**src/rtl/timer_types_pkg.sv**
```systemverilog
// timer_types_pkg: default widths and the largest prescale ratio shared by the timer blocks
package timer_types_pkg;
  localparam int CNT_W_DEF = 32;
  localparam int PRE_W_DEF = 3;
  localparam int PS_MAX_RATIO = 1 << ((1 << PRE_W_DEF) - 1);
endpackage

```
**src/rtl/timer_prescaler.sv**
```systemverilog
// timer_prescaler: 2^pre divider (clk, rst, en, clr, pre in; tick out), cleared on clr or a change of pre
module timer_prescaler
  import timer_types_pkg::*;
#(
  parameter int PRE_W = PRE_W_DEF,
  localparam int PS_W = (1 << PRE_W) - 1
) (
  input  logic             clk,
  input  logic             rst,
  input  logic             en,
  input  logic             clr,
  input  logic [PRE_W-1:0] pre,
  output logic             tick
);
  logic [PS_W-1:0] cnt_q, cnt_d, mask;
  logic [PRE_W-1:0] pre_q, pre_d;
  logic pre_chg;
  always_comb begin
    mask = PS_W'((32'd1 << pre) - 32'd1);
    pre_chg = pre != pre_q;
    pre_d = pre;
    tick = en & ~clr & ~pre_chg & ~rst & (cnt_q == mask);
    cnt_d = (clr | pre_chg | tick) ? '0 : en ? cnt_q + 1'b1 : cnt_q;
  end
  always_ff @(posedge clk) begin
    if (rst) begin
      cnt_q <= '0;
      pre_q <= pre_d;
    end else begin
      cnt_q <= cnt_d;
      pre_q <= pre_d;
    end
  end
endmodule

```
**src/rtl/timer_counter.sv**
```systemverilog
// timer_counter: prescaled up-counter TCNT (CLK, RST, tcren, pre, tcre, ch7_match, tcnt_wr/tcnt_wdata, tovf_clr, toi in; tcnt, tick, tovf, ovf_irq out; freeze in when TIMER_FREEZE_EN)
module timer_counter
  import timer_types_pkg::*;
#(
  parameter int CNT_W = CNT_W_DEF,
  parameter int PRE_W = PRE_W_DEF
) (
  input  logic             CLK,
  input  logic             RST,
  input  logic             tcren,
  input  logic [PRE_W-1:0] pre,
  input  logic             tcre,
  input  logic             ch7_match,
  input  logic             tcnt_wr,
  input  logic [CNT_W-1:0] tcnt_wdata,
  input  logic             tovf_clr,
  input  logic             toi,
`ifdef TIMER_FREEZE_EN
  input  logic             freeze,
`endif
  output logic [CNT_W-1:0] tcnt,
  output logic             tick,
  output logic             tovf,
  output logic             ovf_irq
);
  logic [CNT_W-1:0] tcnt_q, tcnt_d;
  logic tovf_q, tovf_d, en, tcre_hit, tovf_set;
`ifdef TIMER_FREEZE_EN
  assign en = tcren & ~freeze;
`else
  assign en = tcren;
`endif
  timer_prescaler #(.PRE_W(PRE_W)) u_pre (
    .clk (CLK),
    .rst (RST),
    .en  (en),
    .clr (tcnt_wr),
    .pre (pre),
    .tick(tick)
  );
  always_comb begin
    tcre_hit = tcre & ch7_match;
    tovf_set = tick & ~tcre_hit & (&tcnt_q);
    tcnt_d = tcnt_wr ? tcnt_wdata : ~tick ? tcnt_q : tcre_hit ? '0 : tcnt_q + 1'b1;
    tovf_d = tovf_set | (tovf_q & ~tovf_clr);
  end
  always_ff @(posedge CLK) begin
    if (RST) begin
      tcnt_q <= '0;
      tovf_q <= 1'b0;
    end else begin
      tcnt_q <= tcnt_d;
      tovf_q <= tovf_d;
    end
  end
  assign tcnt = tcnt_q;
  assign tovf = tovf_q;
  assign ovf_irq = tovf_q & toi & ~RST;
endmodule

```
**config.mk**
```make
export PLATFORM = asap7
export DESIGN_NAME = timer_counter
export DESIGN_NICKNAME = d
export VERILOG_FILES = /design/src/rtl/timer_types_pkg.sv /design/src/rtl/timer_prescaler.sv /design/src/rtl/timer_counter.sv
export SDC_FILE = /design/constraint.sdc
export NUM_CORES = 1
export LEC_CHECK = 0
export ABC_AREA = 0
export BUFFER_PORTS_ARGS = -buffer_cell BUFx2_ASAP7_75t_R
export CORE_MARGIN = 3
export CORE_UTILIZATION = 30
export CORNER = TC
export DETAILED_ROUTE_END_ITERATION = 12
export GPL_TIMING_DRIVEN = 0
export REMOVE_ABC_BUFFERS = 1
export SYNTH_ARGS = -nofsm -noshare
export SYNTH_HDL_FRONTEND = slang
export SYNTH_SLANG_ARGS = --single-unit
export TNS_END_PERCENT = 20
```
**constraint.sdc**
```tcl
# times in ps, capacitances in fF
create_clock -name CLK -period 408 [get_ports CLK]
set_clock_uncertainty 5 [all_clocks]
set_input_delay 81.6 -clock CLK [delete_from_list [all_inputs] [get_ports CLK]]
set_output_delay 81.6 -clock CLK [all_outputs]
set_load 1 [all_outputs]
```
**Word-level counts from Yosys, hierarchy flattened**

Cells that the tools add are included.

- Equal/unequal tests: 2
- Reduce and logical (&&, ||, !) cells: 3
- Muxes and demuxes: 3
- Shift operators: 1
- Bitwise operators: 18
- Add/subtract/negate cells: 3

Operator list:

| kind | count |
|---|---|
| 32-bit two-way mux | 3 |
| 32-bit by 1-bit adder with 32-bit output (second input constant) | 1 |
| 32-bit AND reduction | 1 |
| 1-bit AND | 10 |
| 7-bit by 1-bit adder with 7-bit output (second input constant) | 1 |
| 7-bit equality test | 1 |
| 1-bit by 3-bit left shift with 7-bit output (first input constant) | 1 |
| 7-bit by 1-bit subtractor with 7-bit output (second input constant) | 1 |
| 1-bit inverter | 5 |
| 3-bit inequality test | 1 |
| 1-bit OR | 3 |
| 2-bit nonzero test | 1 |
| 2-bit OR reduction | 1 |

- Output and inout port bits: 35
- Register bits after elaboration: 43
- Input bits: 43
- Logic and storage cells: 34

**Logic depth before layout (Yosys ltp)**

Gate-level depths: netlist of the first run.

- Word-level depth: 8
- Mapped depth: 8
- Mapped depth without buffers: 6

**By module**

Synthesis of the first run repeated with hierarchy kept, for this count alone.

- Cells, all modules: 323
- Area total of the unflattened synthesis: 39.833 sq um

By module, submodules not included:

| module | area an instance (sq um) | cells each | sequential area each (sq um) | times used |
|---|---|---|---|---|
| timer_counter | 30.574 | 252 | 9.623 | 1 |
| timer_prescaler | 9.258 | 71 | 2.916 | 1 |

**Worst setup path after synthesis of the first run**

No wires, ideal clock.

- Kind: input port to flip-flop
- From: in RST
- To: reg tcnt_q[22], in the netlist tcnt[22]
- Required time: 382.4 ps
- Path buffers: 2
- Slack: 49.3 ps
- Stages on the path: 8
- Library setup time: 20.6 ps
- Arrival time: 333.1 ps
- Cell sequence: BUFx6f AO21x1 OR5x1 OR3x1 OR3x2 BUFx6f OR4x1 AOI21x1

- Longest elaborated chain between the ends: 4

Ends and longest elaborated chain:

| what | line | RTL |
|---|---|---|
| start: declaration | timer_counter.sv:9 | `input logic RST,` |
| 1-bit inverter | timer_prescaler.sv:22 | `tick = en & ~clr & ~pre_chg & ~rst & (cnt_q == mask);` |
| 1-bit AND (2 in series) | timer_prescaler.sv:22 |  |
| 2-bit nonzero test (no line) | - |  |
| end signal: assignment | timer_counter.sv:52 | `tcnt_q <= tcnt_d;` |
| end: declaration | timer_counter.sv:26 | `logic [CNT_W-1:0] tcnt_q, tcnt_d;` |

Several ways; a longest one is shown, not always the timed one.
A chain may end at the register's enable or synchronous reset.

**Worst setup path in the final report of the first run**

- From: in tcnt_wr
- To: out tick

- Longest elaborated chain between the ends: 5

Ends and longest elaborated chain:

| what | line | RTL |
|---|---|---|
| start: declaration | timer_counter.sv:14 | `input logic tcnt_wr,` |
| 1-bit inverter | timer_prescaler.sv:22 |  |
| 1-bit AND (4 in series) | timer_prescaler.sv:22 |  |
| end: declaration | timer_counter.sv:22 | `output logic tick,` |

No other way between the ends.

==> results of run 1 <==
==> power by group through the flow <==
stage	clock, µW	combinational, µW	sequential, µW
detailed placement	0	56.4	143
finish	79.0	55.6	138
floorplan	0	34.1	141
global placement	0	55.9	143
global route	82.5	59.2	138
CTS	79.3	56.5	138
==> metal layers <==
| layer | global-route usage [%] | vias to the layer above | routed length, µm |
|---|---|---|---|
| M3 | 7.75 | 232 | 511 |
| M7 | 0 | - | 0 |
| M1 | - | 1439 | - |
| M2 | 9.85 | 2006 | 497 |
| M5 | 1.86 | 0 | 79 |
| M4 | 3.18 | 47 | 187 |
| M6 | 0 | 0 | 0 |
==> state kept, by name, summed over array words and instances, names as in the netlist <==
signal and flops:
tovf 1, u_pre.cnt_q 7, u_pre.pre_q 3, tcnt 32
==> final timing paths <==
| check | start | to | slack (ps) |
|---|---|---|---|
| setup reg to reg | tcnt[6] | tcnt[22] | 21 |
| hold / removal | pre[0] | u_pre.pre_q[0] | 26 |
| setup / recovery | tcnt_wr | tick | 12 |
| hold reg to reg | tovf | tovf | 64 |
==> layout by cell type (no fill, tap or decap), drive strengths merged, types with 12 or more instances in the layout <==
cell type,instances
NOR2,24
INV,44
OR4,14
AND3,22
AO21,16
AO32,13
AND2,14
DFFHQN,43
OA21,27
OR3,24
AO22,12
BUF,84
==> cell type report <==
class	count	share of cell area, %
Sequential cell	43	24.7
Inverter	44	3.80
Multi-Input combinational cell	251	53.8
Tap cell	86	4.95
Clock buffer	7	1.64
Timing Repair Buffer	77	11.1
==> metrics by stage <==
step           setup TNS, ps  power, µW  setup WS, ps
6_report                   0        272          12.3
5_1_grt                    0        280          1.43
4_1_cts                    0        273          11.1
3_5_place_dp            -703        199         -48.6
3_3_place_gp            -647        198         -46.6
2_1_floorplan              0        176          51.0
==> kinds of logic after synthesis <==
family | after synthesis
compound gates | 106
xor+xnor | 8
buf+inv | 62
flops | 43
simple gates | 137
==> repair_timing <==
item,in CTS,in global routing
setup endpoints to repair,1,0
hold buffers,0,0
resized for setup,1,0
setup buffers,0,0
==> worst register-to-register path: stages (launching register included) <==
cell and delay (ps):
DFFHQNx1 73, OR5x1 62, OR3x1 74, OR4x1 74, OA21x2 34, OR4x1 40
AOI21x1 13
==> reports/qor.txt, run 1 <==
Mapped Area -> 43.3 µm²
slowest CP cell -> OR5x1
crit path max fanout -> 51
clk sinks -> 43
combinational share of power -> 20.4%
Clock Latency Late Sink -> 59 ps
# diodes -> 0
core box area -> 139 µm²
classification of the worst-slack hold path -> in2reg
Seq/Total Area, Yosys -> 28.9%
synth top area cells -> DFFHQNx1, OA21x2, NOR2x1
fin cells -> 508
vias in the first global route -> 3345
Fin. Hold Viols -> 0
Worst Reg-to-Reg Cells -> 6
Worst-Margin Slew -> 221 ps
RSZ-0062 raised after global routing -> false
Worst path top cell family by delay -> simple AND/OR/NAND/NOR gates
Crit Path Class -> in2out
multi-input combinational cell area -> 27.3 µm²
Seq cells post-synth -> 43
Starting Density -> 31.1%
Hold Path Cell Cnt -> 1
Avg Inst Size Synth -> 0.122 µm²
Num CTS Buffers -> 5
Synth cell types -> 31
# fillers -> 721
CP required -> 321 ps
area grow syn2layout -> 17.0%
cell row count -> 43
vias per cell -> 7.33
Die Ht -> 18.0 µm
Finished Cell Area -> 50.7 µm²
utilization after layout -> 36.4%
CP Buf/Inv Count -> 2
Slew Viols, Final -> 0
Cell Chain, Critical Path -> BUFx3, OR5x1, NOR3x1, AND3x1, BUFx2
Total GRT Usage -> 4.58%
io pins -> 78
drt wl/cell -> 2.51 µm
final setup fails -> 0
simple-gate portion of the synthesized area -> 29.7%
most frequent cell after synthesis -> INVx1
Post-DP Area -> 49.8 µm²
H-Tree Level Count -> 2
maxcap violations -> 0
clk slew on worst S/H paths -> 23 ps
DR vias -> 3724
Critical Path Source Type -> input port
adder-cell share of the synthesized area -> 0%
max incr delay on CP -> 67 ps
routability cong. -> 0.540
list of most frequent post-synthesis cells -> INVx1, DFFHQNx1, OA21x2, NOR2x1, OR3x1
largest family of logic cells by synthesized area -> compound AO/OA/AOI/OAI gates
Pleak -> 0.0409 µW
post-synthesis xor/xnor area fraction -> 2.96%
WP data arrival -> 309 ps
worst hold margin -> 26.2 ps
drt pass-1 iters -> 4
FF+latch area -> 12.5 µm²
Chip Width -> 18.0 µm
DP Wirelength -> 982 µm
Switching Share -> 28.1%
Total Wirelength -> 1280 µm
DRT antenna net count -> 0
drc violations -> 0
VDD IR-drop max -> 2.08 mV
full die area -> 325 µm²
f_max -> 2530 MHz
Sw Pwr -> 76.6 µW
internal power -> 196 µW
final-stage net count -> 465
GR Overflow Total -> 0
clock buffer depth -> 2
complex-gate fraction of the synthesized area -> 30.2%
worst rel slew slack -> 31.0%
top-area cell type share of the netlist area -> 28.9%
CTS tree -> built
ratio of cells with drive above 1 in the final layout -> 37.9%
DRT iter0 DRCs -> 79
post-synthesis cell count -> 356
Pwr Density -> 5370 mW/mm²
yosys warns -> 1
Final period util -> 97.0%
largest net degree at the start of global routing -> 52
Critical Path Stages -> 5
global-route wire length before repair -> 1880 µm
clock root cell -> BUFx4
biggest area consumer among synthesized cells -> DFFHQNx1
Port Buf Inserts -> 77
final worst path period need -> 396 ps
crit end category -> output port
outcome -> finished clean
Top FF cell, synth -> DFFHQNx1
dpl cells -> 501
clock power share -> 29.0%
part of the power in registers -> 50.6%
FFs w/ async S/R, synth -> 0%
Power figures use the tool's default switching activity.
==> run 2: changes to the inputs <==
--- a/config.mk
+++ b/config.mk
@@ -12,6 +12,7 @@
 export CORNER = TC
 export DETAILED_ROUTE_END_ITERATION = 12
 export GPL_TIMING_DRIVEN = 0
+export PLACE_DENSITY = 0.49
 export REMOVE_ABC_BUFFERS = 1
 export SYNTH_ARGS = -nofsm -noshare
 export SYNTH_HDL_FRONTEND = slang
==> run 2 against run 1 <==
  * Non-clock buffer count is 1 higher
  * Power is 0.40% higher
  * Combinational power hardly changed
  * Sequential cell count stayed put
  * Utilization is 0.063 points higher
==> reports/qor.txt, run 2 (synthesized netlist as in run 1, its figures left out) <==
Slew Viols, Final -> 0
full die area -> 325 µm²
Worst-Margin Slew -> 220 ps
commonest non-fill, non-tap cells in the layout -> BUFx2, INVx1, DFFHQNx1
drt wl/cell -> 2.57 µm
CP required -> 321 ps
f_max -> 2530 MHz
drc violations -> 0
Clock Latency Late Sink -> 60 ps
global-route wire length before repair -> 1930 µm
clk sinks -> 43
Pwr Density -> 5390 mW/mm²
internal power -> 196 µW
area grow syn2layout -> 17.2%
classification of the worst-slack hold path -> in2reg
DRT antenna net count -> 0
ratio of cells with drive above 1 in the final layout -> 38.1%
core box area -> 139 µm²
outcome -> finished clean
DP Wirelength -> 996 µm
clock buffer depth -> 2
io pins -> 78
Switching Share -> 28.4%
CTS tree -> built
cell row count -> 43
Crit Path Class -> in2out
maxcap violations -> 0
Sw Pwr -> 77.5 µW
# diodes -> 0
most common cell after layout, fill and taps aside -> BUFx2
WP data arrival -> 308 ps
final-stage net count -> 466
final worst path period need -> 395 ps
Total GRT Usage -> 4.77%
Fin. Hold Viols -> 0
multi-input combinational cell area -> 27.3 µm²
routability cong. -> 0.511
worst rel slew slack -> 31.1%
largest net degree at the start of global routing -> 52
# fillers -> 732
worst hold margin -> 26.6 ps
clock power share -> 29.3%
Die Ht -> 18.0 µm
fin cells -> 509
Chip Width -> 18.0 µm
GR Overflow Total -> 0
hold_buf cts -> 0
utilization after layout -> 36.5%
VDD IR-drop max -> 1.65 mV
part of the power in registers -> 50.3%
FF+latch area -> 12.5 µm²
dpl cells -> 501
Starting Density -> 31.1%
crit end category -> output port
Pleak -> 0.0411 µW
DRT iter0 DRCs -> 69
Port Buf Inserts -> 77
Total Wirelength -> 1310 µm
final setup fails -> 0
vias in the first global route -> 3453
Critical Path Source Type -> input port
max reg flops -> 32
clk slew on worst S/H paths -> 24 ps
Final period util -> 96.8%
Num CTS Buffers -> 5
drt pass-1 iters -> 4
H-Tree Level Count -> 2
vias per cell -> 7.20
crit path max fanout -> 51
DR vias -> 3664
RSZ-0062 raised after global routing -> false
combinational share of power -> 20.4%
clock root cell -> BUFx4
==> run 2: changes by cell type in the layout (fill, tap and decap cells not counted) <==
cell   previous run  this run
BUFx3             1         2
==> run 2: worst max-delay path, stage by stage <==
cell and delay (ps):
BUFx3 48, OR5x1 69, NOR3x1 37, AND3x1 36, BUFx2 21
==> run 2: layer usage <==
metal	vias up	global-route usage, %	wire [µm]
M1	1441	-	-
M2	1985	10.4	542
M3	184	8.56	553
M4	54	2.22	123
M5	0	2.20	87
M6	0	0	0
M7	-	0	0
==> run 2: what timing repair did <==
item / 4_1_cts / 5_1_grt
setup endpoints to repair: 1 / 1
resized for setup: 1 / 0
hold endpoints to repair: 0 / 0
setup buffers: 0 / 1
pin swaps: 0 / 0
==> run 2: layout make-up <==
type,count,share of cell area [%]
multi-input combinational,251,53.7
sequential,43,24.7
timing repair buffer,78,11.3
tap,86,4.94
inverter,44,3.79
clock buffer,7,1.64
==> run 2: worst paths after layout <==
kind	start	to	slack [ps]	cells after the start
worst max-delay path	tcnt_wr	tick	13	5
worst min register to register	tovf	tovf	64	2
worst min-delay path	pre[0]	u_pre.pre_q[0]	27	1
worst max register to register	tcnt[6]	tcnt[22]	23	6
==> run 2: power by group through the flow <==
stage | logic (µW) | clock network, µW | registers, µW
4_1_cts | 56.5 | 81.7 | 138
6_report | 55.7 | 80.2 | 138
3_5_place_dp | 56.4 | 0 | 143
3_3_place_gp | 56.1 | 0 | 143
5_1_grt | 59.4 | 85.6 | 138
2_1_floorplan | 34.1 | 0 | 141
==> run 2: stage by stage <==
stage / cell area, µm² / setup TNS, ps / power, µW / setup WS (ps)
after detailed placement: 49.8 / -935 / 199 / -56.8
after CTS: 50.7 / 0 / 276 / 7.59
final: 50.8 / 0 / 273 / 13.0
after global placement: 49.8 / -929 / 199 / -57.5
after global routing: 50.8 / 0 / 283 / 5.72
after floorplan: 41.7 / 0 / 176 / 51.0
==> run 3: changes to the inputs <==
--- a/config.mk
+++ b/config.mk
@@ -13,7 +13,6 @@
 export DETAILED_ROUTE_END_ITERATION = 12
 export GPL_TIMING_DRIVEN = 0
 export PLACE_DENSITY = 0.49
-export REMOVE_ABC_BUFFERS = 1
 export SYNTH_ARGS = -nofsm -noshare
 export SYNTH_HDL_FRONTEND = slang
 export SYNTH_SLANG_ARGS = --single-unit
==> run 3 against run 2 <==
  * Register-to-register slack gained 28 ps
  * Worst setup slack improved by 1.5 ps
  * Non-clock buffer count is 16 higher
  * First-iteration DRC count increased by 42%
  * Global-route usage increased by 0.41 points
  * Combinational power is 7.5% higher
  * Die area stayed put
  * Power is 1.3% higher
  * Clock-buffer cell count unchanged
==> reports/qor.txt, run 3 (synthesized netlist as in run 1, its figures left out) <==
outcome -> finished clean
final-stage net count -> 482
worst rel slew slack -> 68.4%
Crit Path Class -> reg2out
CTS resizes -> 0
Die Ht -> 18.0 µm
max reg flops -> 32
WP data arrival -> 307 ps
CTS tree -> built
Finished Cell Area -> 52.2 µm²
GR Overflow Total -> 0
RR Endpoint -> tcnt[15]
WL M4 -> 184 µm
commonest non-fill, non-tap cells in the layout -> BUFx2, INVx1, DFFHQNx1
Final period util -> 96.4%
vias in the first global route -> 3488
drt pass-1 iters -> 4
largest net degree at the start of global routing -> 13
Total GRT Usage -> 5.18%
drc violations -> 0
VDD IR-drop max -> 1.56 mV
Worst path top cell family by delay -> simple AND/OR/NAND/NOR gates
area grow syn2layout -> 20.5%
Total Wirelength -> 1450 µm
H-Tree Level Count -> 2
DP Wirelength -> 1130 µm
drt wl/cell -> 2.75 µm
Cell Chain, Critical Path -> NOR2x1, OR4x1, AOI211x1, AND3x1, BUFx2
R2R Setup Slk -> 51 ps
hold_buf cts -> 0
classification of the worst-slack hold path -> in2reg
Pwr Density -> 5310 mW/mm²
RSZ-0062 raised after global routing -> false
Worst-Margin Slew -> 101 ps
DRT antenna net count -> 0
crit end category -> output port
core box area -> 139 µm²
M3 Wirelength -> 610 µm
Chip Width -> 18.0 µm
Starting Density -> 31.1%
Clock Latency Late Sink -> 59 ps
Port Buf Inserts -> 76
crit path max fanout -> 10
clk sinks -> 43
vias per cell -> 7.41
utilization after layout -> 37.5%
Critical R2R Launch -> tcnt[6]
Slew Viols, Final -> 0
fin cells -> 525
DR vias -> 3888
worst setup path endpoint -> tick
clock root cell -> BUFx4
full die area -> 325 µm²
Fin. Hold Viols -> 0
syn nets -> 399
Post-DP Area -> 51.4 µm²
final setup fails -> 0
Num CTS Buffers -> 5
maxcap violations -> 0
global-route wire length before repair -> 2080 µm
Worst Reg-to-Reg Cells -> 6
DRT iter0 DRCs -> 98
most common cell after layout, fill and taps aside -> BUFx2
Place WS -> 1.35 ps
Critical Path Source Type -> register
final setup margin -> 14.6 ps
CP required -> 321 ps
TNS Setup -> 0 ps
max incr delay on CP -> 71 ps
CP Buf/Inv Count -> 1
clk slew on worst S/H paths -> 25 ps
dpl cells -> 518
crit path from -> u_pre.cnt_q[5]
Critical Path Stages -> 5
Pleak -> 0.0429 µW
ratio of cells with drive above 1 in the final layout -> 40.3%
routability cong. -> 0.548
Hold Crit Start -> pre[1]
post-CTS setup buffer count -> 0
M2 Wirelength -> 554 µm
io pins -> 78
# diodes -> 0
f_max -> 2540 MHz
clock buffer depth -> 2
cell row count -> 43
slowest CP cell -> DFFHQNx1
final worst path period need -> 393 ps
[run 3: worst min-delay path by stage]
stage | to | slack (ps) | cells after the start
finish | u_pre.pre_q[1] | 20 | 1
global route | u_pre.pre_q[1] | 17 | 1
CTS | u_pre.pre_q[1] | 19 | 1
detailed placement | tovf | 64 | 2
global placement | tovf | 65 | 2
floorplan | tovf | 62 | 2
[run 3: power by group]
part,switching [µW],internal (µW)
sequential,7.20,130
clock,42.5,37.0
combinational,29.4,30.4
total,79.2,198
[run 3: layout make-up]
type,instances,area (µm²)
tap,86,2.51
multi-input combinational,251,27.3
inverter,44,1.92
sequential,43,12.5
clock buffer,7,0.831
buffer,18,1.60
fill,753,87.0
timing repair buffer,76,5.54
[run 3: metrics by stage]
| step | power (µW) | hold slack [ps] |
|---|---|---|
| finish | 277 | 20.0 |
| global route | 285 | 16.7 |
| CTS | 278 | 19.1 |
| detailed placement | 203 | 64.5 |
| global placement | 203 | 64.6 |
| floorplan | 181 | 62.1 |
[run 3: per-layer routing]
metal	track usage [%]	share of wire, %
M7	0	0
M6	0	0
M5	2.20	6.6
M4	2.99	13
M3	9.22	42
M2	11.1	38
